`config.mk`:
```
export PLATFORM = ihp-sg13g2
export DESIGN_NAME = sbox_layer_seq
export DESIGN_NICKNAME = d
export VERILOG_FILES = /design/src/rtl/sbox_layer_seq.sv
export SDC_FILE = /design/constraint.sdc
export NUM_CORES = 1
export LEC_CHECK = 0
export ABC_AREA = 1
export BUFFER_PORTS_ARGS = -buffer_cell sg13g2_buf_2
export CAP_MARGIN = 20
export CORE_ASPECT_RATIO = 1.5
export CORE_UTILIZATION = 60
export DETAILED_ROUTE_END_ITERATION = 10
export PLACE_DENSITY_LB_ADDON = 0.3
export SLEW_MARGIN = 20
export SYNTH_ARGS = -nofsm -noshare
export SYNTH_HDL_FRONTEND = slang
export SYNTH_SLANG_ARGS = --single-unit
```
`constraint.sdc`:
```
create_clock -name clk -period 2.23 [get_ports clk]
set_input_delay 0.1115 -clock clk [delete_from_list [all_inputs] [get_ports clk]]
set_output_delay 0.1115 -clock clk [all_outputs]
set_load 0.02 [all_outputs]
```
`src/rtl/sbox_layer_seq.sv`:
```
// -----------------------------------------------------------------------------
// sbox_layer_seq
//   Feeds the 64-bit two-share state of the inverse PRINCE round through one
//   shared masked inverse S-box, one nibble per cycle, and reassembles the
//   two-share result. The shares are only routed and stored here. They are
//   never combined.
//
//   Timeline (C0 = cycle in which start is accepted):
//     C1..C16              issue nibbles k_0..k_15 on sb_in*
//     C17..C(16+SBOX_LAT)  drain the S-box pipeline
//     C(17+SBOX_LAT)       done pulse, result stable on state_out_s*
//
//   Optional build macro: SBOX_ORDER_SHUFFLE_EN
//     adds rnd_off[3:0], latched at C0; issue order k_i = (rnd_off + i) mod 16.
//
// Ports
//   clk, rst               clock, synchronous active-high reset
//   start                  begin a layer (honoured only in IDLE)
//   state_in_s0/s1         input shares, nibble i = bits [4i+3:4i]
//   busy, done             busy C1..C(16+SBOX_LAT), done one-cycle pulse
//   state_out_s0/s1        output shares, written only by captures
//   sb_ina..sb_ind         {s1[b], s0[b]} of the issued nibble, bits 3..0
//   sb_out0/sb_out1        registered S-box output shares
// -----------------------------------------------------------------------------
module sbox_layer_seq #(
   parameter int SBOX_LAT = 1,   // S-box input-to-output latency, 1..3
   parameter int NNIB     = 16   // nibbles per state, fixed
) (
   input  logic              clk,
   input  logic              rst,
   input  logic              start,
   input  logic [4*NNIB-1:0] state_in_s0,
   input  logic [4*NNIB-1:0] state_in_s1,
`ifdef SBOX_ORDER_SHUFFLE_EN
   input  logic [3:0]        rnd_off,
`endif
   output logic              busy,
   output logic              done,
   output logic [4*NNIB-1:0] state_out_s0,
   output logic [4*NNIB-1:0] state_out_s1,
   output logic [1:0]        sb_ina,
   output logic [1:0]        sb_inb,
   output logic [1:0]        sb_inc,
   output logic [1:0]        sb_ind,
   input  logic [3:0]        sb_out0,
   input  logic [3:0]        sb_out1
);

   typedef enum logic [1:0] {ST_IDLE, ST_ISSUE, ST_DRAIN, ST_DONE} state_e;

   state_e                     state_q;
   logic [3:0]                 cnt_q;      // issue index in ISSUE, drain count in DRAIN
   logic [4*NNIB-1:0]          buf0_q, buf1_q;
   logic [4*NNIB-1:0]          out0_q, out1_q;
   logic                       busy_q, done_q;
   logic [SBOX_LAT-1:0]        pipe_vld_q;
   logic [SBOX_LAT-1:0][3:0]   pipe_idx_q;

   logic                       issuing;
   logic [3:0]                 issue_k;
   logic [3:0]                 nib0, nib1;

`ifdef SBOX_ORDER_SHUFFLE_EN
   logic [3:0]                 off_q;
   assign issue_k = cnt_q + off_q;   // 4-bit add wraps mod 16
`else
   assign issue_k = cnt_q;
`endif

   assign issuing = (state_q == ST_ISSUE);
   assign nib0    = buf0_q[{issue_k, 2'b00} +: 4];
   assign nib1    = buf1_q[{issue_k, 2'b00} +: 4];

   // Each S-box input pair carries one bit position from both shares.
   assign sb_ina = issuing ? {nib1[3], nib0[3]} : 2'b00;
   assign sb_inb = issuing ? {nib1[2], nib0[2]} : 2'b00;
   assign sb_inc = issuing ? {nib1[1], nib0[1]} : 2'b00;
   assign sb_ind = issuing ? {nib1[0], nib0[0]} : 2'b00;

   assign busy         = busy_q;
   assign done         = done_q;
   assign state_out_s0 = out0_q;
   assign state_out_s1 = out1_q;

   always_ff @(posedge clk) begin
      if (rst) begin
         state_q    <= ST_IDLE;
         cnt_q      <= '0;
         buf0_q     <= '0;
         buf1_q     <= '0;
         out0_q     <= '0;
         out1_q     <= '0;
         busy_q     <= 1'b0;
         done_q     <= 1'b0;
         pipe_vld_q <= '0;
         pipe_idx_q <= '0;
`ifdef SBOX_ORDER_SHUFFLE_EN
         off_q      <= '0;
`endif
      end else begin
         done_q <= 1'b0;

         // Capture pipe: one entry per issue cycle, carrying the nibble index
         // so shuffled results still land in the right place.
         pipe_vld_q[0] <= issuing;
         pipe_idx_q[0] <= issue_k;
         for (int i = 1; i < SBOX_LAT; i++) begin
            pipe_vld_q[i] <= pipe_vld_q[i-1];
            pipe_idx_q[i] <= pipe_idx_q[i-1];
         end
         if (pipe_vld_q[SBOX_LAT-1]) begin
            out0_q[{pipe_idx_q[SBOX_LAT-1], 2'b00} +: 4] <= sb_out0;
            out1_q[{pipe_idx_q[SBOX_LAT-1], 2'b00} +: 4] <= sb_out1;
         end

         case (state_q)
            ST_IDLE: begin
               if (start) begin
                  buf0_q  <= state_in_s0;
                  buf1_q  <= state_in_s1;
`ifdef SBOX_ORDER_SHUFFLE_EN
                  off_q   <= rnd_off;
`endif
                  cnt_q   <= '0;
                  busy_q  <= 1'b1;
                  state_q <= ST_ISSUE;
               end
            end
            ST_ISSUE: begin
               cnt_q <= cnt_q + 4'd1;
               if (cnt_q == 4'(NNIB-1)) begin
                  cnt_q   <= '0;
                  state_q <= ST_DRAIN;
               end
            end
            ST_DRAIN: begin
               cnt_q <= cnt_q + 4'd1;
               // The last capture happens on this edge, so the result is
               // complete in the DONE cycle.
               if (cnt_q == 4'(SBOX_LAT-1)) begin
                  cnt_q   <= '0;
                  busy_q  <= 1'b0;
                  done_q  <= 1'b1;
                  state_q <= ST_DONE;
               end
            end
            default: begin
               state_q <= ST_IDLE;   // start in DONE is ignored
            end
         endcase
      end
   end

endmodule
```
==> results of run 1 <==
==> area by class of cell <==
class	count	area, µm²
Sequential cell	269	13180
Multi-Input combinational cell	1033	8649
Fill cell	1589	8226
Timing Repair Buffer	455	4093
Clock buffer	50	2050
Tie cell	269	1952
Inverter	201	1100
==> synth_stat cells <==
cell        n
nor3_2      1
buf_4       8
inv_1     198
and2_1      1
nand3b_1    1
inv_2       3
nand2_2     5
nand2b_1   56
a21o_1      1
xnor2_1     2
a22oi_1     2
nor4_1      1
nor2_2      5
nand3_1    62
nor3_1      8
nor2_1    131
buf_1      92
a21oi_1   211
o21ai_1   194
buf_2      13
dfrbpq_1  269
nand4_1     4
nand2_1   298
nor2b_1    50
tiehi       1
==> through the flow <==
stage	std cells	hold WS [ps]	setup slack, ps	utilization [%]
after floorplan	1885	230.0	1073	-
after CTS	2272	0.01479	399.6	78.83
after global routing	2277	0.2390	233.5	79.04
after global placement	2196	267.0	748.4	72.53
after detailed placement	2196	271.5	634.7	72.53
final	2277	25.66	388.8	79.04
==> routing by layer <==
layer	vias to the layer above	part of all wire (%)	GRT usage [%]
Metal5	-	0.074	0
Metal4	4	7.1	0.9318
Metal3	469	41	17.97
Metal2	5598	52	34.21
Metal1	6396	-	-
==> state kept, by name, indices dropped and copies added (netlist names) <==
signal	cells
busy	1
pipe_vld_q	1
done	1
state_out_s0	64
state_q	2
state_out_s1	64
cnt_q	4
buf0_q	64
pipe_idx_q	4
buf1_q	64
==> path summary, 6_finish.rpt <==
path | end | from | cells after the start | slack [ps]
max reg2reg | state_out_s1[63] | pipe_idx_q[2] | 10 | 590
min | buf1_q[37] | state_in_s1[37] | 3 | 30
min reg2reg | state_out_s0[35] | state_out_s0[35] | 2 | 290
max | sb_inc[1] | cnt_q[2] | 10 | 390
==> report_power, final <==
| group | internal, mW | switching [mW] |
|---|---|---|
| clock | 2.92 | 1.44 |
| sequential | 6.93 | 0.0744 |
| combinational | 0.323 | 0.637 |
| total | 10.2 | 2.15 |
==> timing repair <==
action,4_1_cts,5_1_grt
gates resized for setup,0,0
hold endpoints to repair,28,5
hold buffers,26,5
==> worst reg2reg max path, delay by kind of cell (launching register included) <==
kind | cells | stage delay, ps
AND/OR/NAND/NOR | 5 | 640
buffers and inverters | 4 | 570
AO/OA/AOI/OAI | 1 | 100
flip-flops | 1 | 230
==> cell families (layout without fill, tap and decap cells) <==
group	after synthesis	in the layout
buf+inv	314	706
simple gates	623	623
flops	269	269
compound gates	408	408
xor+xnor	2	2
other cells	1	269
==> run metrics, run 1 <==
Yosys top cell by area=dfrbpq_1; final hold vios=0; CTS tree=done; Tot GR Track Use=12.81%; largest cells by area after synthesis=dfrbpq_1 55%, nand2_1 9.1%, a21oi_1 8.0%, o21ai_1 7.4%, inv_1 4.5%; initial antenna violation count=0; status=finished clean; max-slew violations=0; Longest Clk Path Bufs=3; die area=55190 µm²; synthesized area per cell=14.74 µm²; crit path kind=register to output pin; YS warnings=1; area grow syn2layout=30.15%; slew of the pin with the lowest slew margin=468.6 ps; worst skew pair latency=300 ps; max-fanout violation count=0; synthesized instance count=1617; post-synth top area share=55.29%; RSZ-0062 raised after global routing=false; nets@finish=2411; vias after detailed routing=12470; Compound-Gate Fraction of Synth Area=15.56%; CP bufs+invs=5; Peak VDD IR=0.01039 V; Pre-antenna DRT Iters=4; wire length on Metal2=28230 µm; ant diodes=0; post-DP HPWL=41810 µm; Power Total=12.32 mW; crit-path leading delay family=buffers and inverters; Crit path top cell by count=nand3_1; num ports=277; Final period util=82.56%; largest family of logic cells by synthesized area=simple AND/OR/NAND/NOR gates; CTS Sinks=269; WL/cell=23.83 µm; Leak=738.9 nW; first-pass GRT wire length=81990 µm; routed wl Metal4=3871 µm; DRT iter0 DRCs=967; wire length on Metal3=22120 µm; post-synthesis simple-gate area fraction=20.61%; synthesized area=23840 µm²; Fmax achieved=0.5431 GHz; DRT antenna net count=0; critical path arrival=1730 ps; HP Class=primary input to register; Starting Density=60.73%; crit path time final=1841 ps; Die Span Y=279.1 µm; routed vias/inst=5.475; Seq cells post-synth=269; Finished Cell Area=31020 µm²; IO buf count=276; commonest non-fill, non-tap cells in the layout=298 x nand2_1, 281 x buf_2, 269 x dfrbpq_1, 269 x tiehi, 211 x a21oi_1; max_slew headroom=81.31%; final setup vio count=0; commonest non-fill, non-tap cell in the layout=nand2_1; Clock Skews=8.224 ps; Clk pin slew, worst setup/hold paths=30 ps; CP cell instances=inv_1 > buf_2 > buf_1 > buf_1 > nand2_1 > nand3_1 > nand3_1 > nand3_1 > a21oi_1 > buf_2; sequential share of the synthesized area=55.29%; max-cap violation count=0; crit-path max FO=8; GRT overflow=0; Routed WL=54270 µm; Die W=197.7 µm; vias in the first global route=11750; CP Capture Type=output pin; postcts setup bufs=0; Sum Neg Setup Slack=0 ps; core area=39250 µm²; pin count of the biggest net entering global routing=9; share of cells above drive strength 1=15.15%; GPL Wtd Cong=0.5437; post-route DRC violation count=0; pwr/cell area=397.2 nW/µm²; library cells used by synthesis=25; crit path launch type=register; Placement Cell Area=28470 µm²; # rows=64; tap cells=0; Req. time, crit path=2120 ps; H-tree levels=3; slowest stage delay, CP=250 ps; mux share of post-synthesis cell area=0%; Clock Root Buffer=buf_8; xor-xnor portion of the synthesized cell area=0.1218%; CTS Buf Count=43; worst-path cell with the longest stage delay=dfrbpq_1
Power figures use the tool's default switching activity.
==> run 2, diff against run 1 <==
CORE_UTILIZATION = 56   (was 60)
clock period = 1.7 ns   (was 2.23 ns; I/O delays follow)
==> run 2 against run 1 <==
Register-to-register slack lost 410 ps. Critical endpoint unchanged. Worst setup slack lost 260 ps. Combinational power grew 46%. Sequential share of layout area shrank 1.6 points. Largest cell class unchanged. Critical path type unchanged. Critical path depth shrank 1.
==> run metrics, run 2 (synthesis gave the netlist of run 1 again) <==
status=finished clean (unchanged); Routed WL=57320 µm (was 54270 µm); reg2reg end=state_out_s1[63] (unchanged); H-tree levels=3 (unchanged); GRT overflow=0 (unchanged); commonest non-fill, non-tap cell in the layout=nand2_1 (unchanged); WHS=28.72 ps (was 25.66 ps); HP Class=primary input to register (unchanged); Starting Density=56.87% (was 60.73%); ant diodes=0 (unchanged); final hold vios=0 (unchanged); max-cap violation count=0 (unchanged); share of cells above drive strength 1=15.67% (was 15.15%); Finished Core Util=76.92% (was 79.04%); CTS Sinks=269 (unchanged); pwr/cell area=505.9 nW/µm² (was 397.2 nW/µm²); R2R depth=9 (was 10); crit path time final=1574 ps; pin count of the biggest net entering global routing=9 (unchanged); Die W=203.5 µm (was 197.7 µm); Req. time, crit path=1620 ps (was 2120 ps); core area=41910 µm² (was 39250 µm²); Die Span Y=287.7 µm (was 279.1 µm); max_slew headroom=82.70% (was 81.31%); Reg2Reg Setup Slack=180 ps (was 590 ps); final setup vio count=0 (unchanged); post-DP HPWL=41700 µm (was 41810 µm); P_sw=2.872 mW (was 2.150 mW); Longest Clk Path Bufs=3 (unchanged); Clock Skews=11.41 ps (was 8.224 ps); area grow syn2layout=35.26% (was 30.15%); CTS Buf Count=43 (unchanged); GPL Wtd Cong=0.5583 (was 0.5437); Int Power=13.44 mW (was 10.17 mW); Tot GR Track Use=12.85% (was 12.81%); Clock Root Buffer=buf_8 (unchanged); # rows=66 (was 64); RSZ-0062 raised after global routing=false (unchanged); worst skew pair latency=300 ps (about the same); Clk pin slew, worst setup/hold paths=30 ps (about the same); worst reg2reg startpoint=pipe_idx_q[0] (was pipe_idx_q[2]); Final period util=92.58%; WL/cell=24.34 µm (was 23.83 µm); CP Capture Type=output pin (unchanged); initial antenna violation count=0 (unchanged); crit path from=cnt_q[2] (unchanged); vias after detailed routing=12900 (was 12470); crit path launch type=register (unchanged); DRT antenna net count=0 (unchanged); first-pass GRT wire length=87260 µm (was 81990 µm); crit path kind=register to output pin (unchanged); crit-path max FO=8 (unchanged); critical path arrival=1490 ps (was 1730 ps); sequential power share=56.3% (was 56.8%); postcts setup bufs=0 (unchanged); Peak VDD IR=0.007990 V (was 0.01039 V); nets@finish=2489 (was 2411); CP endpoint=sb_inc[1] (unchanged); max-fanout violation count=0 (unchanged); wire length on Metal3=23700 µm (was 22120 µm); post-route DRC violation count=0 (unchanged); DRT iter0 DRCs=943 (was 967); Fmax achieved=0.6354 GHz; tap cells=0 (unchanged); slew of the pin with the lowest slew margin=433.8 ps (was 468.6 ps); routed vias/inst=5.477 (was 5.475); commonest non-fill, non-tap cells in the layout=298 x nand2_1, 295 x buf_2, 269 x tiehi (was 298 x nand2_1, 281 x buf_2, 269 x dfrbpq_1, 269 x tiehi, 211 x a21oi_1); IO buf count=276 (unchanged); routed wl Metal4=3395 µm (was 3871 µm); CTS tree=done (unchanged); Pre-antenna DRT Iters=5 (was 4); Comb pwr share=8.6% (was 7.8%); num ports=277 (unchanged); Worst Hold Depth=3 (unchanged); Sum Neg Setup Slack=0 ps (unchanged); Switching Share=17.61% (was 17.45%); die area=58530 µm² (was 55190 µm²); Leak=853.7 nW (was 738.9 nW); clock share of power=35.1% (was 35.4%); max-slew violations=0 (unchanged); wire length on Metal2=30220 µm (was 28230 µm); vias in the first global route=12410 (was 11750)
## run 2: changes by cell type in the layout (fill, tap and decap cells not counted)
cell and change:
buf_1 -2, buf_2 +14, buf_4 +3, buf_8 +3, dfrbpq_1 -2, dfrbpq_2 +2, dlygate4sd3_1 +60, nor2_1 -2
nor2_2 +2
## run 2: worst max-delay path, stage by stage, from the launching register on
cell and delay, ps:
dfrbpq_2 220, buf_2 140, buf_2 130, buf_1 100, nand2_1 60, nand3_1 80, nand3_1 50, nand3_1 120
a21oi_1 140, buf_2 140
## run 2: final cells by class
type | count | area [µm²]
repair buffers | 533 | 5300
tie cells | 269 | 1952
inverters | 201 | 1100
fillers | 1730 | 9673
flip-flops and latches | 269 | 13180
clock buffers | 50 | 2050
multi-input cells | 1033 | 8657
## run 2: routing by layer
metal | up-vias | global-route usage (%) | part of all wire [%]
Metal5 | - | 0 | 0.0052
Metal4 | 2 | 0.3857 | 5.9
Metal2 | 5840 | 34.75 | 53
Metal3 | 507 | 18.30 | 41
Metal1 | 6549 | - | -
## run 2: power by group through the flow
| stage | sequential, mW | clock [mW] | combinational (mW) |
|---|---|---|---|
| CTS | 9.18 | 5.76 | 1.34 |
| global placement | 9.24 | 0 | 1.17 |
| floorplan | 9.23 | 0 | 0.738 |
| finish | 9.19 | 5.72 | 1.40 |
| global route | 9.21 | 5.98 | 1.55 |
| detailed placement | 9.25 | 0 | 1.21 |
## run 2: worst min-delay path by stage
stage,from,to,slack (ps)
6_report,state_in_s0[1],buf0_q[1],30
3_5_place_dp,rst,pipe_idx_q[3],270
4_1_cts,state_in_s1[31],buf1_q[31],1
3_3_place_gp,rst,pipe_idx_q[3],270
5_1_grt,state_in_s0[0],buf0_q[0],2
2_1_floorplan,sb_out0[1],state_out_s0[29],200
## run 2: repair_timing
action	4_1_cts	5_1_grt
setup endpoints to repair	0	8
gates resized for setup	0	11
hold endpoints to repair	91	2
hold buffers	89	2
## run 2: stage by stage
stage	std cells	worst slack, ps	total power, mW	instance area, µm²
2_1_floorplan	1885	542.9	9.966	25780
3_3_place_gp	2214	274.2	10.41	28680
3_5_place_dp	2214	203.7	10.46	28680
4_1_cts	2353	11.10	16.28	32180
5_1_grt	2355	6.753	16.74	32240
6_report	2355	126.2	16.31	32240
==> run 3, diff against run 2 <==
ABC_AREA = 0   (was 1)
CORE_UTILIZATION = 30   (was 56)
==> run 3 against run 2 <==
Cell count shrank 6.3%. Hold slack gained 12 ps. Sequential share of layout area is essentially flat. Clock skew shrank 4.6 ps. Flip-flop and latch count is the same. Utilization shrank 35 points. First-iteration DRC count shrank 40%. Largest power group unchanged. Area after synthesis shrank 1.3%. Final area is essentially flat. Register-to-register slack gained 90 ps.
==> run metrics, run 3 <==
routed vias/inst=5.409 (was 5.477); tap cells=0 (unchanged); Crit path top cell by count=o21ai_1; HP Class=primary input to register (unchanged); core area=77570 µm² (was 41910 µm²); H-tree levels=3 (unchanged); synthesized area per cell=16.18 µm² (was 14.74 µm²); YS warnings=1 (unchanged); reg2reg end=buf0_q[35] (was state_out_s1[63]); Longest Clk Path Bufs=3 (unchanged); Routed WL=60320 µm (was 57320 µm); Leak=3027 nW (was 853.7 nW); CP cell instances=buf_8 > buf_4 > buf_1 > o21ai_1 > a22oi_1 > nand2_1 > o21ai_1 > buf_2 (was buf_2 > buf_2 > buf_1 > nand2_1 > nand3_1 > nand3_1 > nand3_1 > a21oi_1 > buf_2); critical path arrival=1450 ps (was 1490 ps); crit path kind=register to output pin (unchanged); first-pass GRT wire length=89400 µm (was 87260 µm); commonest non-fill, non-tap cells in the layout=473 x nand2_1, 296 x buf_2, 269 x tiehi (was 298 x nand2_1, 295 x buf_2, 269 x tiehi); max-cap violation count=0 (unchanged); Seq cells post-synth=269 (unchanged); GRT overflow=0 (unchanged); max-slew violations=0 (unchanged); Die Span Y=377.9 µm (was 287.7 µm); post-route DRC violation count=0 (unchanged); Reg2Reg Setup Slack=270 ps (was 180 ps); sequential share of the synthesized area=56.04% (was 55.29%); crit-path max FO=8 (unchanged); pwr/cell area=501.0 nW/µm² (was 505.9 nW/µm²); area grow syn2layout=37.03% (was 35.26%); Clk pin slew, worst setup/hold paths=20 ps (was 30 ps); library cells used by synthesis=31 (was 25); max_slew headroom=83.05% (was 82.70%); Tot GR Track Use=7.801% (was 12.85%); Clock Skews=6.831 ps (was 11.41 ps); Yosys top cell by area=dfrbpq_1 (unchanged); crit path time final=1539 ps (was 1574 ps); initial antenna violation count=0 (unchanged); CTS Sinks=269 (unchanged); nets@finish=2340 (was 2489); Pre-antenna DRT Iters=4 (was 5); ant diodes=0 (unchanged); crit path from=cnt_q[2] (unchanged); Top FF cell, synth=dfrbpq_1 (unchanged); status=finished clean (unchanged); post-synth top area share=56.04% (was 55.29%); slowest stage delay, CP=220 ps (about the same); crit path launch type=register (unchanged); most frequent cell after synthesis=nand2_1 (unchanged); # rows=90 (was 66); Final period util=90.51% (was 92.58%); Clock Root Buffer=buf_16 (was buf_8); vias in the first global route=12220 (was 12410); commonest cells in the netlist=474 x nand2_1, 269 x dfrbpq_1, 255 x a21oi_1, 108 x o21ai_1, 82 x nand2b_1 (was 298 x nand2_1, 269 x dfrbpq_1, 211 x a21oi_1, 198 x inv_1, 194 x o21ai_1); GPL Wtd Cong=0.5625 (was 0.5583); CP endpoint=sb_ind[0] (was sb_inc[1]); CTS tree=done (unchanged); synthesized instance count=1453 (was 1617); R2R depth=7 (was 9); worst skew pair latency=270 ps (was 300 ps); DRT antenna net count=0 (unchanged); DRT iter0 DRCs=564 (was 943); Req. time, crit path=1620 ps (about the same); commonest non-fill, non-tap cell in the layout=nand2_1 (unchanged); Finished Core Util=41.54% (was 76.92%); vias after detailed routing=11930 (was 12900); final setup vio count=0 (unchanged); IO buf count=276 (unchanged); pin count of the biggest net entering global routing=9 (unchanged); Die W=263.6 µm (was 203.5 µm); WHS=40.85 ps (was 28.72 ps); slew of the pin with the lowest slew margin=425.0 ps (was 433.8 ps); num ports=277 (unchanged); Peak VDD IR=0.008580 V (was 0.007990 V); worst reg2reg startpoint=state_q[1] (was pipe_idx_q[0]); largest cells by area after synthesis=dfrbpq_1 56%, nand2_1 15%, a21oi_1 9.8%, o21ai_1 4.2%, nand2b_1 3.2% (was dfrbpq_1 55%, nand2_1 9.1%, a21oi_1 8.0%, o21ai_1 7.4%, inv_1 4.5%); post-DP HPWL=47620 µm (was 41700 µm); final hold vios=0 (unchanged); die area=99610 µm² (was 58530 µm²); synthesized area=23520 µm² (was 23840 µm²); Sum Neg Setup Slack=0 ps (unchanged); CTS Buf Count=43 (unchanged); Fmax achieved=0.6499 GHz (was 0.6354 GHz); max-fanout violation count=0 (unchanged); CP Capture Type=output pin (unchanged); worst-path cell with the longest stage delay=dfrbpq_2 (unchanged); RSZ-0062 raised after global routing=false (unchanged); share of cells above drive strength 1=17.86% (was 15.67%); Starting Density=30.32% (was 56.87%); WL/cell=27.34 µm (was 24.34 µm)
run 3: worst max-delay path, delay by kind of cell, from the launching register on:
family | cells | cell delay [ps]
buf+inv | 4 | 490
compound gates | 3 | 360
flops | 1 | 220
simple gates | 1 | 120
run 3: area by class of cell:
type	count	area (µm²)
fill	4758	45340
sequential	269	13180
multi-input combinational	1051	8892
timing repair buffer	563	5929
clock buffer	50	2246
tie	269	1952
inverter	4	23.59
run 3: how the worst min path moves through the flow:
| stage | cells after the start | end | slack (ps) | startpoint |
|---|---|---|---|---|
| final | 3 | buf0_q[45] | 40 | state_in_s0[45] |
| after global routing | 3 | buf0_q[52] | 10 | state_in_s0[52] |
| after CTS | 3 | buf0_q[63] | 3 | state_in_s0[63] |
| after detailed placement | 3 | buf0_q[37] | 260 | state_in_s0[37] |
| after global placement | 3 | buf0_q[37] | 260 | state_in_s0[37] |
| after floorplan | 2 | buf0_q[0] | 190 | state_in_s0[0] |
run 3: power breakdown:
group / switching, mW / total [mW] / internal (mW)
Sequential: 0.0722 / 8.88 / 8.81
Combinational: 0.530 / 1.00 / 0.472
Clock: 2.02 / 6.26 / 4.23
Total: 2.63 / 16.1 / 13.5
run 3: stage by stage:
| step | total power, mW | instance area [µm²] | worst slack (ps) | cells |
|---|---|---|---|---|
| after floorplan | 9.441 | 25460 | 761.9 | 1721 |
| after global placement | 9.748 | 27820 | 380.0 | 2025 |
| after detailed placement | 9.758 | 27830 | 232.2 | 2026 |
| after CTS | 16.23 | 32200 | 10.71 | 2206 |
| after global routing | 16.58 | 32220 | 1.319 | 2206 |
| final | 16.14 | 32220 | 161.3 | 2206 |
run 3: cell families (layout without fill, tap and decap cells):
family | after synthesis | in the layout | synth area share (%)
other | 1 | 269 | 0.03086
AND/OR/NAND/NOR | 645 | 645 | 21.62
buffers and inverters | 132 | 617 | 6.134
AO/OA/AOI/OAI | 404 | 404 | 16.02
multiplexers | 2 | 2 | 0.1543
flip-flops | 269 | 269 | 56.04
run 3: per-layer routing:
metal	vias up	routed length, µm	track usage, %	part of all wire, %
Metal5	-	0	0	0
Metal4	0	1631	0.09839	2.7
Metal3	221	26870	12.30	45
Metal2	5457	31820	19.46	53
Metal1	6254	-	-	-
run 3: timing repair:
action / in CTS / in global routing
endpoints found under the setup margin: 0 / 8
resized for setup: 0 / 9
endpoints found under the hold margin: 136 / 0
setup buffers: 0 / 0
hold buffers: 130 / 0
